### src/rtl/uart_rx_fifo_pkg.sv
// Shared UART definitions, reused by the TX path.
//   UART_DATA_W        data bits per frame
//   UART_CLKS_PER_BIT  default bit period in clock cycles (100 MHz / 115200)
//   uart_state_e       receiver FSM states (PARITY only reachable when the
//                      parity build option is enabled)
package uart_rx_fifo_pkg;

  localparam int UART_DATA_W       = 8;
  localparam int UART_CLKS_PER_BIT = 868;

  typedef enum logic [2:0] {
    WAIT_IDLE,
    IDLE,
    START,
    DATA,
    PARITY,
    STOP
  } uart_state_e;

endpackage

### src/rtl/uart_sync_fifo.sv
// Single-clock first-word-fall-through FIFO, 2**FIFO_ADDR_W entries.
// Ports:
//   Clk, Rst  clock, synchronous active-high reset (clears pointers)
//   push/din  write request and data; ignored when full unless popping
//   pop       read request; ignored when empty
//   dout      head entry (valid while !empty)
//   empty     pointers equal
//   full      pointers differ only in the MSB
module uart_sync_fifo #(
  parameter int FIFO_ADDR_W = 4,
  parameter int DATA_W      = 8
) (
  input  logic              Clk,
  input  logic              Rst,
  input  logic              push,
  input  logic [DATA_W-1:0] din,
  input  logic              pop,
  output logic [DATA_W-1:0] dout,
  output logic              empty,
  output logic              full
);

  localparam int DEPTH = 2 ** FIFO_ADDR_W;
  localparam logic [FIFO_ADDR_W:0] MSB_ONLY = {1'b1, {FIFO_ADDR_W{1'b0}}};
  localparam logic [FIFO_ADDR_W:0] PTR_ONE  = (FIFO_ADDR_W+1)'(1);

  logic [DATA_W-1:0]    mem_q [DEPTH];
  logic [FIFO_ADDR_W:0] wr_ptr_q, wr_ptr_d;
  logic [FIFO_ADDR_W:0] rd_ptr_q, rd_ptr_d;
  logic                 pop_ok, push_ok;

  assign empty = (wr_ptr_q == rd_ptr_q);
  assign full  = ((wr_ptr_q ^ rd_ptr_q) == MSB_ONLY);
  assign dout  = mem_q[rd_ptr_q[FIFO_ADDR_W-1:0]];

  // A pop frees the slot this same edge, so a full FIFO may still accept.
  assign pop_ok  = pop && !empty;
  assign push_ok = push && (!full || pop_ok);

  always_comb begin
    wr_ptr_d = push_ok ? wr_ptr_q + PTR_ONE : wr_ptr_q;
    rd_ptr_d = pop_ok  ? rd_ptr_q + PTR_ONE : rd_ptr_q;
  end

  always_ff @(posedge Clk) begin
    if (Rst) begin
      wr_ptr_q <= '0;
      rd_ptr_q <= '0;
    end else begin
      wr_ptr_q <= wr_ptr_d;
      rd_ptr_q <= rd_ptr_d;
    end
  end

  always_ff @(posedge Clk) begin
    if (push_ok) mem_q[wr_ptr_q[FIFO_ADDR_W-1:0]] <= din;
  end

endmodule

### src/rtl/uart_rx_fifo.sv
// UART receiver (8 data bits, LSB first, 1 stop bit) feeding a FWFT FIFO.
// Build option: define UART_RX_PARITY_EN to add an even-parity bit between
// the data and stop bits and the parity_err output.
// Ports:
//   Clk, Rst    clock, synchronous active-high reset
//   RX          asynchronous serial input, idles high
//   rd_en       pop FIFO head (ignored while data_valid=0)
//   Data_RX     FIFO head byte, valid while data_valid=1
//   data_valid  FIFO not empty
//   fifo_full   FIFO holds 2**FIFO_ADDR_W bytes
//   frame_err   1-cycle pulse, stop bit sampled 0
//   overflow    1-cycle pulse, good byte dropped on a full FIFO
//   parity_err  (option) 1-cycle pulse, parity mismatch with good stop bit
module uart_rx_fifo
  import uart_rx_fifo_pkg::*;
#(
  parameter int CLKS_PER_BIT = UART_CLKS_PER_BIT,
  parameter int FIFO_ADDR_W  = 4
) (
  input  logic                   Clk,
  input  logic                   Rst,
  input  logic                   RX,
  input  logic                   rd_en,
  output logic [UART_DATA_W-1:0] Data_RX,
  output logic                   data_valid,
  output logic                   fifo_full,
  output logic                   frame_err,
`ifdef UART_RX_PARITY_EN
  output logic                   parity_err,
`endif
  output logic                   overflow
);

  localparam int              CNT_W    = $clog2(CLKS_PER_BIT);
  localparam logic [CNT_W-1:0] HALF_CNT = CNT_W'(CLKS_PER_BIT / 2);
  localparam logic [CNT_W-1:0] LAST_CNT = CNT_W'(CLKS_PER_BIT - 1);

  uart_state_e            state_q, state_d;
  logic                   rx_meta_q, rx_s_q;
  logic [CNT_W-1:0]       bit_cnt_q, bit_cnt_d;
  logic [2:0]             bit_idx_q, bit_idx_d;
  logic [UART_DATA_W-1:0] shift_q, shift_d;
  logic                   frame_err_q, frame_err_d;
  logic                   overflow_q, overflow_d;
  logic                   sample, push, fifo_empty;
`ifdef UART_RX_PARITY_EN
  logic                   par_q, par_d;
  logic                   parity_err_q, parity_err_d;
`endif

  // A bit is sampled on the cycle the counter wraps.
  assign sample = (bit_cnt_q == LAST_CNT);

  always_comb begin
    state_d     = state_q;
    bit_cnt_d   = sample ? '0 : bit_cnt_q + CNT_W'(1);
    bit_idx_d   = bit_idx_q;
    shift_d     = shift_q;
    frame_err_d = 1'b0;
    push        = 1'b0;
`ifdef UART_RX_PARITY_EN
    par_d        = par_q;
    parity_err_d = 1'b0;
`endif
    case (state_q)
      // After a framing error the line may be held low; wait for idle.
      WAIT_IDLE: if (rx_s_q) state_d = IDLE;
      IDLE: begin
        bit_cnt_d = '0;
        if (!rx_s_q) state_d = START;
      end
      // Re-check the start bit half a period in; from here on every wrap
      // of bit_cnt lands mid-bit.
      START: begin
        if (bit_cnt_q == HALF_CNT) begin
          if (rx_s_q) begin
            state_d = IDLE;
          end else begin
            state_d   = DATA;
            bit_cnt_d = '0;
            bit_idx_d = '0;
          end
        end
      end
      DATA: begin
        if (sample) begin
          shift_d   = {rx_s_q, shift_q[UART_DATA_W-1:1]};
          bit_idx_d = bit_idx_q + 3'd1;
`ifdef UART_RX_PARITY_EN
          if (bit_idx_q == 3'd7) state_d = PARITY;
`else
          if (bit_idx_q == 3'd7) state_d = STOP;
`endif
        end
      end
`ifdef UART_RX_PARITY_EN
      PARITY: begin
        if (sample) begin
          par_d   = rx_s_q;
          state_d = STOP;
        end
      end
`endif
      STOP: begin
        if (sample) begin
          if (rx_s_q) begin
            state_d = IDLE;
`ifdef UART_RX_PARITY_EN
            // Even parity: data plus parity bit carries an even count of ones.
            if (^{shift_q, par_q}) parity_err_d = 1'b1;
            else                   push         = 1'b1;
`else
            push = 1'b1;
`endif
          end else begin
            state_d     = WAIT_IDLE;
            frame_err_d = 1'b1;
          end
        end
      end
      default: state_d = WAIT_IDLE;
    endcase
  end

  // A full FIFO always has a valid head, so rd_en alone frees a slot.
  assign overflow_d = push && fifo_full && !rd_en;

  always_ff @(posedge Clk) begin
    if (Rst) begin
      state_q     <= WAIT_IDLE;
      rx_meta_q   <= 1'b1;
      rx_s_q      <= 1'b1;
      bit_cnt_q   <= '0;
      bit_idx_q   <= '0;
      shift_q     <= '0;
      frame_err_q <= 1'b0;
      overflow_q  <= 1'b0;
`ifdef UART_RX_PARITY_EN
      par_q        <= 1'b0;
      parity_err_q <= 1'b0;
`endif
    end else begin
      state_q     <= state_d;
      rx_meta_q   <= RX;
      rx_s_q      <= rx_meta_q;
      bit_cnt_q   <= bit_cnt_d;
      bit_idx_q   <= bit_idx_d;
      shift_q     <= shift_d;
      frame_err_q <= frame_err_d;
      overflow_q  <= overflow_d;
`ifdef UART_RX_PARITY_EN
      par_q        <= par_d;
      parity_err_q <= parity_err_d;
`endif
    end
  end

  uart_sync_fifo #(
    .FIFO_ADDR_W (FIFO_ADDR_W),
    .DATA_W      (UART_DATA_W)
  ) u_fifo (
    .Clk   (Clk),
    .Rst   (Rst),
    .push  (push),
    .din   (shift_q),
    .pop   (rd_en),
    .dout  (Data_RX),
    .empty (fifo_empty),
    .full  (fifo_full)
  );

  assign data_valid = !fifo_empty;
  assign frame_err  = frame_err_q;
  assign overflow   = overflow_q;
`ifdef UART_RX_PARITY_EN
  assign parity_err = parity_err_q;
`endif

endmodule

### config.mk
export PLATFORM = asap7
export DESIGN_NAME = uart_rx_fifo
export DESIGN_NICKNAME = d
export VERILOG_FILES = /design/src/rtl/uart_rx_fifo_pkg.sv /design/src/rtl/uart_sync_fifo.sv /design/src/rtl/uart_rx_fifo.sv
export SDC_FILE = /design/constraint.sdc
export NUM_CORES = 1
export LEC_CHECK = 0
export BUFFER_PORTS_ARGS = -buffer_cell BUFx4_ASAP7_75t_R
export CAP_MARGIN = 10
export CELL_PAD_IN_SITES_DETAIL_PLACEMENT = 0
export CELL_PAD_IN_SITES_GLOBAL_PLACEMENT = 1
export CORE_MARGIN = 2
export CORE_UTILIZATION = 35
export CORNER = WC
export CTS_CLUSTER_SIZE = 20
export DETAILED_ROUTE_END_ITERATION = 12
export HOLD_SLACK_MARGIN = 8.0
export PLACE_DENSITY_LB_ADDON = 0.12
export SYNTH_ARGS = -nofsm -noshare
export SYNTH_HDL_FRONTEND = slang
export SYNTH_SLANG_ARGS = --single-unit
export TNS_END_PERCENT = 30
### constraint.sdc
# times in ps, capacitances in fF
create_clock -name Clk -period 475 [get_ports Clk]
set_clock_uncertainty 10 [all_clocks]
set_input_delay 0 -clock Clk [delete_from_list [all_inputs] [get_ports Clk]]
set_output_delay 0 -clock Clk [all_outputs]
set_load 0.5 [all_outputs]
# Word-level counts from Yosys, hierarchy flattened
# Memory sizes are Yosys's and may differ from the RTL's. A register that Yosys moved wholly into a read port is not among the register bits.
# Cells that the tools add are included.
[totals]
ramBits = 128
elab_cells = 73
memories = 1
mem_bits_ro = 0
reg_bits = 38
latch_bits = 0
[mem_list]
columns = ["memory", "words", "width", "read_ports", "rd_clocked_by_memory_dff", "wr", "line", "source"]
rows = [
  ["u_fifo.mem_q", 16, 8, 1, 1, 1, "uart_sync_fifo.sv:27", "logic [DATA_W-1:0] mem_q [DEPTH];"],
]
[op_classes]
bitwise_logic = 3
shift = 0
div = 0
mul = 0
n_reduce_logical = 14
add_sub_neg = 4
mux = 25
eq_ne = 16
magnitude_cmp = 0
[op_table]
columns = ["cell", "count"]
rows = [
  ["10-bit 2-to-1 mux", 3],
  ["3-bit 2-to-1 mux", 9],
  ["10-bit case mux with 2 select lines", 1],
  ["3-bit case mux with 5 select lines", 1],
  ["2-bit != test, second input constant", 7],
  ["10-bit by 1-bit adder with 10-bit output, second input constant", 1],
  ["5-bit by 1-bit adder with 5-bit output, second input constant", 2],
  ["10-bit == test, second input constant", 1],
  ["10-bit by 9-bit == test with 1-bit output, second input constant", 1],
  ["4-bit 2-to-1 mux", 2],
  ["1-bit 2-to-1 mux", 7],
  ["3-bit by 2-bit == test with 1-bit output, second input constant", 2],
  ["3-bit == test, second input constant", 2],
  ["3-bit case mux with 2 select lines", 1],
  ["6-bit AND reduction", 1],
  ["5-bit == test", 1],
  ["5-bit == test, second input constant", 1],
  ["5-bit bitwise XOR", 1],
  ["1-bit logical AND", 4],
  ["4-bit AND reduction", 1],
  ["3-bit by 1-bit adder with 3-bit output, second input constant", 1],
  ["3-bit by 1-bit == test with 1-bit output, second input constant", 1],
  ["1-bit logical NOT", 3],
  ["3-bit logical NOT", 1],
  ["6 further kinds", 7],
]

# Longest topological paths before layout
# Gate-level depths: netlist (run 1).
[depth]
ltp_word = 7
ltp_mapped = 8
depth_no_buf = 5

# By module
# From an unflattened synthesis (run 1), not the netlist that was laid out.
[hier_totals]
cells_unflattened = 958
hier_area_um2 = 122.501
[modules_own_cells]
columns = ["module", "area_each_um2", "cells_per_inst", "n_inst", "seq_area_each_um2"]
rows = [
  ["uart_sync_fifo", 101.929, 787, 1, 41.407],
  ["uart_rx_fifo", 20.572, 171, 1, 8.165],
]

# Worst setup path before layout (run 1)
# No wires, ideal clock.
[synth_timing]
kind = "flip-flop to flip-flop"
startpoint = "reg bit_cnt_q[0]"
endpoint = "reg u_fifo.wr_ptr_q[3]"
path_stages_with_launch = 9
arrival_time_ps = 470.9
setup_slack_ps = -14.1
required_time_ps = 456.8
n_path_buf = 3
path_cell_list = "DFFHQNx1 BUFx3 OR4x1 OR5x1 AO211x2 BUFx6f OR3x1 OA211x2 BUFx3"
[synth_via]
elab_chain_len = 4
[synth_rtl]
columns = ["item", "line", "source"]
rows = [
  ["start, declared", "uart_rx_fifo.sv:40", "logic [CNT_W-1:0] bit_cnt_q, bit_cnt_d;"],
  ["start signal, assigned", "uart_rx_fifo.sv:146", "bit_cnt_q <= bit_cnt_d;"],
  ["10-bit == test", "uart_rx_fifo.sv:52", "assign sample = (bit_cnt_q == LAST_CNT);"],
  ["1-bit 2-to-1 mux", "uart_rx_fifo.sv:105", "if (sample) begin"],
  ["1-bit 2-to-1 mux", "uart_rx_fifo.sv:65", "case (state_q)"],
  ["1-bit logical AND", "uart_sync_fifo.sv:38", "assign push_ok = push && (!full || pop_ok);"],
  ["end signal, assigned", "uart_sync_fifo.sv:50", "wr_ptr_q <= wr_ptr_d;"],
  ["end, declared", "uart_sync_fifo.sv:28", "logic [FIFO_ADDR_W:0] wr_ptr_q, wr_ptr_d;"],
]
# No other way between the ends.
# A chain may end at the register's enable or synchronous reset.

==> results.py, run 1 <==
metrics = {
    "die": {
        "initial_utilization_pct": 35.9,
        "fp.dieH_um": 23.0,
        "rows": 69,
        "core_area_um2": 353,
        "ios": 16,
        "dieArea_um2": 531,
        "die_w_um": 23.0,
    },
    "yosys": {
        "synth_area_um2": 127,
        "synth_warnings": 1,
        "syn_avg_cell_area_um2": 0.122,
        "synth_comb_area_leader": "simple AND/OR/NAND/NOR gates",
        "yosysUniqueCellTypes": 31,
        "synth-seq-area-share_pct": 39.1,
        "synth_fa_ha_area_share_pct": 0,
        "synthSimpleGateAreaFrac_pct": 25.8,
        "syn_inst": 1040,
        "synth-seq-cells": 170,
        "synthXorXnorAreaFrac_pct": 2.15,
        "synth.net_count": 1044,
        "synth-compound-area-share_pct": 21.4,
    },
    "routing": {
        "routed_wl_mm": 3.28,
        "drtPass1Iterations": 5,
        "viasPerCell": 7.68,
        "drt_iter0_markers": 192,
        "postRouteAntennaNets": 0,
        "drc": 0,
        "wire_per_inst_um": 2.66,
        "num_vias": 9475,
    },
    "finish": {
        "layout-drive-gt1-share_pct": 37.6,
        "seqCellArea_um2": 49.6,
        "nNetsFinal": 1086,
        "finalNonFillerCells": 1233,
        "fin_area_um2": 143,
        "area_growth_pct": 12.5,
        "fin_util_pct": 40.4,
        "fillers": 1806,
        "multi_input_area_um2": 62.8,
        "num_antenna_cells": 0,
    },
    "place": {
        "detailedPlace.worstSlack_ps": -2.87,
        "place_congestion": 0.553,
        "portBuffers": 15,
        "placed_area_um2": 131,
        "placed_cells": 1165,
        "dp_hpwl_mm": 1.99,
    },
    "setup_path": {
        "required_ps": 465,
        "cp_data_arrival_time_ps": 540,
        "path_cells": "BUFx6f -> BUFx3 -> OA211x2 -> OR3x1 -> AND3x1 -> AO21x1 -> BUFx4",
        "cp-start-kind": "flip-flop",
        "slowest_stage": "DFFHQNx3",
        "critPathBufInv": 3,
        "r2r-start": "bit_cnt_q[1]",
        "path_class": "reg -> out",
        "crit_fanout": 5,
        "critPathTopFamily": "buffers and inverters",
        "end_kind": "output port",
        "cpPeakStageDelay_ps": 119,
    },
    "clocking": {
        "clk_latency_ps": 127,
        "clock_sinks": 170,
        "htreeDepth": 4,
        "cts_made_buffers": 17,
        "cts_tree": "done",
        "path_clk_slew_ps": 24,
        "clockBufferDepth": 2,
        "cts_root_buffer": "BUFx4",
    },
    "grt": {
        "first_global_vias": 8146,
        "grtUsageTotal_pct": 7.17,
        "grt_pass1_wl_mm": 4.75,
        "grt_max_degree": 43,
        "overflow": 0,
    },
    "timing": {
        "fin_crit_ps": 550,
        "fin_ws_ps": -74.7,
        "rsz0062_at_grt": "yes",
        "final_hold_viol_count": 0,
        "setup_viol": 111,
        "relSlewSlack_pct": 14.5,
        "min_period_over_period_pct": 116,
        "fmax_mhz": 1820,
        "report.final.slew_viol_count": 0,
        "tightest_slew_ps": 274,
    },
    "status": {
        "status": "finished with violations",
        "violations": "setup timing",
    },
    "power": {
        "ir_drop_v": 0.00270,
        "power_density_nw_per_um2": 4870,
        "p_total_mw": 0.694,
        "p_leak_nw": 2200,
    },
    "run": {
        "drv_cap": 0,
    },
    "min_path": {
        "min_from": "rd_en",
        "hold_class": "in -> reg",
    },
}
## through the flow
step | TNS (ps) | hold WS [ps]
6_report | -1493 | 28.6
5_1_grt | -2731 | 25.1
4_1_cts | -643 | 23.5
3_5_place_dp | -3.87 | 31.8
3_3_place_gp | 0 | 31.2
2_1_floorplan | -657 | 6.36
## worst register-to-register path: stages (launching register included)
cell and delay [ps]:
DFFHQNx1 91, OR4x1 63, OR5x1 82, AO211x2 60, BUFx3 39, BUFx6f 28, BUFx12f 29, OR3x1 41
OA211x2 53
## sequential cells by signal (all words and copies together), names as in the netlist, named ones only
signal,flops
overflow,1
rx_s_q,1
rx_meta_q,1
frame_err,1
u_fifo.mem_q,128
bit_idx_q,3
bit_cnt_q,10
shift_q,8
u_fifo.rd_ptr_q,5
u_fifo.wr_ptr_q,5
state_q,3
## Yosys cell counts, drive strengths merged
library cell / number / area, µm²
AND2: 13 / 1.14
NOR3: 4 / 0.642
DFFHQN: 170 / 49.6
OA22: 1 / 0.146
OR3: 34 / 2.97
NOR2: 13 / 1.14
XNOR2: 11 / 1.76
OA211: 68 / 7.93
AND4: 16 / 1.63
AO21: 37 / 3.24
INV: 162 / 7.09
XOR2: 6 / 0.962
AND5: 5 / 0.758
NAND2: 76 / 6.65
OAI21: 5 / 0.583
OR5: 6 / 0.700
OA21: 138 / 14.1
AO211: 1 / 0.233
OR2: 8 / 0.700
AOI211: 1 / 0.175
OR4: 137 / 14.0
OA33: 1 / 0.146
AO32: 1 / 0.117
BUF: 96 / 7.65
AO31: 1 / 0.233
AND3: 27 / 2.36
AOI21: 2 / 0.233
## path summary, 6_finish.rpt
kind | endpoint | slack [ps] | depth (start not counted)
setup / recovery | Data_RX[5] | -75 | 7
hold / removal | overflow | 29 | 7
setup reg to reg | u_fifo.wr_ptr_q[3] | -27 | 8
hold reg to reg | rx_s_q | 59 | 1
## final cells by class
type / count / share of cell area, %
flip-flops and latches: 170 / 34.8
multi-input cells: 612 / 44.0
clock buffers: 29 / 3.69
well taps: 138 / 2.82
inverters: 162 / 4.99
clock inverters: 3 / 0.174
repair buffers: 119 / 9.52
## cell usage in the layout (no fill, tap or decap), drive strengths merged, types with 16 or more instances in the layout
| cell type | count |
|---|---|
| OA21 | 138 |
| OR3 | 34 |
| AO21 | 37 |
| AND3 | 27 |
| NAND2 | 76 |
| OR4 | 137 |
| DFFHQN | 170 |
| OA211 | 68 |
| AND4 | 16 |
| BUF | 148 |
| INV | 165 |
## layer usage
metal | vias up | routed length (µm) | part of all wire, % | GRT usage, %
M1 | 3694 | - | - | -
M2 | 5388 | 1520 | 46 | 18.4
M3 | 371 | 1550 | 47 | 13.6
M4 | 22 | 183 | 5.6 | 1.68
M5 | 0 | 28 | 0.85 | 1.06
M6 | 0 | 0 | 0 | 0
M7 | - | 0 | 0 | 0
## kinds of logic (layout without fill, tap and decap cells)
group | after synthesis | count (layout)
AND/OR/NAND/NOR | 339 | 339
flip-flops | 170 | 170
XOR/XNOR | 17 | 17
AO/OA/AOI/OAI | 256 | 256
buffers and inverters | 258 | 313
## timing repair
action / in CTS / in global routing
setup endpoints to repair: 42 / 128
endpoints found under the hold margin: 31 / 0
pin swaps: 6 / 63
gates cloned: 2 / 5
gates resized for setup: 39 / 43
setup buffers: 4 / 8
hold buffers: 18 / 0
## report_power, final
| group | total (mW) | internal (mW) | switching (mW) |
|---|---|---|---|
| registers | 0.343 | 0.340 | 0.00221 |
| clock network | 0.304 | 0.178 | 0.126 |
| logic | 0.0479 | 0.0225 | 0.0238 |
No activity file was read; power rests on OpenSTA's default activity.
==> run 2: changes to the inputs <==
Clock period 475 ps to 620 ps, I/O delays scaled along.
==> results.py, run 2 (synthesis gave the netlist of run 1 again) <==
metrics = {
    "status": {
        "status": "completed",
    },
    "setup_path": {
        "required_ps": 610,
        "path_class": "reg -> out",
        "r2r_setup_slack_ps": 79,
        "cp-start-kind": "flip-flop",
        "r2r_end": "u_fifo.mem_q[13][1]",
        "r2r-start": "bit_cnt_q[0]",
        "end_kind": "output port",
        "cp_data_arrival_time_ps": 594,
        "cp-endpoint": "Data_RX[5]",
        "r2r_cells": 6,
        "crit_fanout": 74,
    },
    "grt": {
        "grt_pass1_wl_mm": 4.70,
        "grt_max_degree": 75,
        "first_global_vias": 7917,
        "overflow": 0,
        "grtUsageTotal_pct": 7.13,
    },
    "timing": {
        "setup_viol": 0,
        "rsz0062_at_grt": "no",
        "report.final.slew_viol_count": 0,
        "min_period_over_period_pct": 97.4,
        "fin_setup_tns_ps": 0,
        "fin_crit_ps": 604,
        "final_hold_viol_count": 0,
        "fmax_mhz": 1660,
        "relSlewSlack_pct": 16.9,
        "tightest_slew_ps": 266,
    },
    "routing": {
        "viasPerCell": 7.84,
        "drt_iter0_markers": 292,
        "postRouteAntennaNets": 0,
        "wire_per_inst_um": 2.73,
        "num_vias": 9217,
        "drtPass1Iterations": 4,
        "drc": 0,
        "routed_wl_mm": 3.21,
    },
    "finish": {
        "final_cell_mix": "DFFHQNx1, INVx1, OA21x2",
        "finalNonFillerCells": 1175,
        "layout-drive-gt1-share_pct": 33.2,
        "multi_input_area_um2": 62.5,
        "largest_reg_flops": 128,
        "seqCellArea_um2": 49.6,
        "fillers": 1746,
        "num_antenna_cells": 0,
        "layout_commonest_cell": "DFFHQNx1",
        "nNetsFinal": 1028,
        "area_growth_pct": 6.45,
    },
    "min_path": {
        "hold_class": "in -> reg",
    },
    "clocking": {
        "clock_sinks": 170,
        "htreeDepth": 4,
        "cts_root_buffer": "BUFx4",
        "path_clk_slew_ps": 27,
        "cts_tree": "done",
        "cts_setup_buffers": 0,
        "cts_made_buffers": 17,
        "clk_latency_ps": 131,
        "clockBufferDepth": 2,
    },
    "die": {
        "rows": 69,
        "dieArea_um2": 531,
        "ios": 16,
        "fp.dieH_um": 23.0,
        "core_area_um2": 353,
        "die_w_um": 23.0,
        "initial_utilization_pct": 35.9,
    },
    "power": {
        "ir_drop_v": 0.00146,
        "p_leak_nw": 1940,
        "power_density_nw_per_um2": 4190,
    },
    "place": {
        "dp_hpwl_mm": 1.94,
        "portBuffers": 15,
        "placed_cells": 1125,
        "place_congestion": 0.566,
    },
    "run": {
        "drv_cap": 0,
    },
}
[run 2: worst min-delay path by stage]
stage / from / to / cells past startpoint
after floorplan: RX / rx_meta_q / 1
after global placement: Rst / state_q[2] / 2
after detailed placement: Rst / state_q[2] / 2
after CTS: rd_en / overflow / 7
after global routing: rd_en / overflow / 7
final: rd_en / overflow / 7
[run 2: critical path: stages, from the launching register on]
cell and delay, ps:
DFFHQNx3 122, BUFx10 66, OA211x2 84, OR3x1 53
AND3x1 30, AO21x1 33, BUFx4 40
[run 2: area by class of cell]
class / count / area share [%]
Inverter: 162 / 5.25
Timing Repair Buffer: 61 / 3.87
Tap cell: 138 / 2.98
Clock inverter: 8 / 0.529
Sequential cell: 170 / 36.7
Multi-Input combinational cell: 612 / 46.3
Clock buffer: 24 / 4.32
[run 2: where the power goes]
part	switching (mW)	internal (mW)	total, mW
combinational	0.0157	0.0145	0.0315
clock	0.105	0.164	0.269
sequential	0.00357	0.261	0.265
total	0.124	0.439	0.565
[run 2: repair_timing]
| action | in CTS | in global routing |
|---|---|---|
| hold endpoints to repair | 31 | 0 |
| resized for setup | 0 | 2 |
| setup endpoints to repair | 0 | 8 |
| hold buffers | 18 | 0 |
[run 2: per-stage QoR]
| step | hold WS [ps] | util [%] | cell area, µm² | power, mW | worst slack (ps) |
|---|---|---|---|---|---|
| 4_1_cts | 20.4 | 38.2 | 135 | 0.569 | 2.50 |
| 3_5_place_dp | 31.2 | 36.0 | 127 | 0.304 | 89.2 |
| 2_1_floorplan | 6.36 | - | 127 | 0.301 | 131 |
| 6_report | 25.7 | 38.2 | 135 | 0.565 | 16.1 |
| 3_3_place_gp | 31.2 | 36.0 | 127 | 0.304 | 89.6 |
| 5_1_grt | 21.5 | 38.2 | 135 | 0.579 | 0.875 |
[run 2: per-layer routing]
| metal | vias to the layer above | track usage (%) | wire length [µm] | share of wire, % |
|---|---|---|---|---|
| M3 | 319 | 13.5 | 1500 | 47 |
| M7 | - | 0 | 0 | 0 |
| M4 | 27 | 1.72 | 175 | 5.4 |
| M2 | 5293 | 18.3 | 1500 | 47 |
| M5 | 0 | 1.13 | 33 | 1.0 |
| M1 | 3578 | - | - | - |
| M6 | 0 | 0 | 0 | 0 |
==> run 3: changes to the inputs <==
Settings changed: GPL_TIMING_DRIVEN set to 0, SLEW_MARGIN set to 20.
==> results.py, run 3 (synthesis gave the netlist of run 1 again) <==
metrics = {
    "timing": {
        "min_period_over_period_pct": 95.1,
        "final_hold_viol_count": 0,
        "fmax_mhz": 1700,
        "fin_setup_tns_ps": 0,
        "setup_viol": 0,
        "rsz0062_at_grt": "no",
        "report.final.slew_viol_count": 0,
        "relSlewSlack_pct": 53.8,
        "fin_crit_ps": 590,
        "fin_ws_ps": 30.2,
        "tightest_slew_ps": 148,
    },
    "routing": {
        "drc": 0,
        "viasPerCell": 7.76,
        "num_vias": 9634,
        "routed_wl_mm": 3.51,
        "drt_iter0_markers": 218,
        "postRouteAntennaNets": 0,
        "wire_per_inst_um": 2.83,
        "drtPass1Iterations": 4,
    },
    "setup_path": {
        "r2r_cells": 6,
        "r2r_end": "u_fifo.mem_q[13][2]",
        "slowest_stage": "DFFHQNx1",
        "crit_top_cell": "BUFx3",
        "r2r-start": "state_q[1]",
        "end_kind": "output port",
        "critPathTopFamily": "buffers and inverters",
        "cp-endpoint": "Data_RX[3]",
        "required_ps": 610,
        "cp_data_arrival_time_ps": 580,
        "cp-start-kind": "flip-flop",
        "path_depth": 8,
        "r2r_setup_slack_ps": 47,
        "path_cells": "BUFx2 -> BUFx3 -> BUFx3 -> OA211x2 -> OR3x1 -> AND3x1 -> AO21x1 -> BUFx4",
        "cpPeakStageDelay_ps": 76,
        "crit_fanout": 10,
        "path_class": "reg -> out",
        "critPathBufInv": 4,
    },
    "place": {
        "portBuffers": 14,
        "dp_hpwl_mm": 2.50,
        "detailedPlace.worstSlack_ps": 61.5,
        "place_congestion": 0.583,
    },
    "finish": {
        "layout-drive-gt1-share_pct": 37.1,
        "area_growth_pct": 11.4,
        "nNetsFinal": 1095,
        "fillers": 1776,
        "fin_util_pct": 40.0,
        "layout_commonest_cell": "DFFHQNx1",
        "num_antenna_cells": 0,
        "final_cell_mix": "DFFHQNx1, INVx1, OA21x2",
        "multi_input_area_um2": 62.5,
        "seqCellArea_um2": 49.6,
        "largest_reg_flops": 128,
    },
    "clocking": {
        "cts_tree": "done",
        "clk_latency_ps": 131,
        "path_clk_slew_ps": 31,
        "cts_made_buffers": 17,
        "htreeDepth": 4,
        "clockBufferDepth": 2,
        "cts_root_buffer": "BUFx4",
        "clock_sinks": 170,
    },
    "die": {
        "dieArea_um2": 531,
        "core_area_um2": 353,
        "initial_utilization_pct": 35.9,
        "fp.dieH_um": 23.0,
        "die_w_um": 23.0,
        "rows": 69,
        "ios": 16,
    },
    "grt": {
        "grt_max_degree": 19,
        "grtUsagem4_pct": 1.96,
        "busiest_layer": "M2",
        "grtUsageTotal_pct": 7.84,
        "use_m3_pct": 15.2,
        "first_global_vias": 8392,
        "use_m2_pct": 19.7,
        "overflow": 0,
        "grt_pass1_wl_mm": 5.06,
    },
    "power": {
        "ir_drop_v": 0.00204,
        "p_leak_nw": 2050,
        "power_density_nw_per_um2": 3770,
    },
    "run": {
        "drv_cap": 0,
    },
    "status": {
        "status": "completed",
    },
    "min_path": {
        "hold_class": "in -> reg",
    },
}
-- run 3: metal layers --
| metal | up-vias | wire length, µm |
|---|---|---|
| M7 | - | 0 |
| M6 | 0 | 0 |
| M5 | 0 | 41 |
| M4 | 33 | 224 |
| M3 | 442 | 1640 |
| M2 | 5447 | 1600 |
| M1 | 3712 | - |
-- run 3: layout make-up --
class	count	area share (%)
multi-input combinational	612	44.3
inverter	162	5.03
clock inverter	14	2.64
timing repair buffer	32	1.94
clock buffer	18	2.69
sequential	170	35.1
tap	138	2.85
buffer	96	5.51
-- run 3: worst register-to-register path: stages, from the launching register on --
cell and delay [ps]:
DFFHQNx1 117, INVx1 47, OR4x1 83, NOR3x1 59
BUFx2 68, AND4x1 104, OA21x2 60
-- run 3: how the worst min path moves through the flow --
stage	from	end	slack, ps	cells past startpoint
floorplan	RX	rx_meta_q	6	1
global placement	Rst	state_q[2]	35	2
detailed placement	Rst	state_q[2]	36	2
CTS	Rst	u_fifo.rd_ptr_q[3]	18	7
global route	Rst	u_fifo.rd_ptr_q[3]	21	7
finish	Rst	u_fifo.rd_ptr_q[3]	20	7
-- run 3: power by group --
part,internal [mW],switching [mW]
Sequential,0.260,0.00472
Clock,0.116,0.119
Combinational,0.0156,0.0146
-- run 3: per-stage QoR --
stage          cell area [µm²]  hold WS, ps  instances  power (mW)
2_1_floorplan              127         6.36       1040       0.301
3_3_place_gp               132         35.1       1192       0.305
3_5_place_dp               132         36.1       1192       0.305
4_1_cts                    141         17.6       1242       0.535
5_1_grt                    141         21.3       1242       0.546
6_report                   141         20.4       1242       0.533
-- run 3: repair_timing --
item | in CTS | in global routing
hold buffers | 18 | 0
endpoints found under the setup margin | 2 | 8
hold endpoints to repair | 24 | 0
setup buffers | 0 | 0
gates resized for setup | 1 | 9
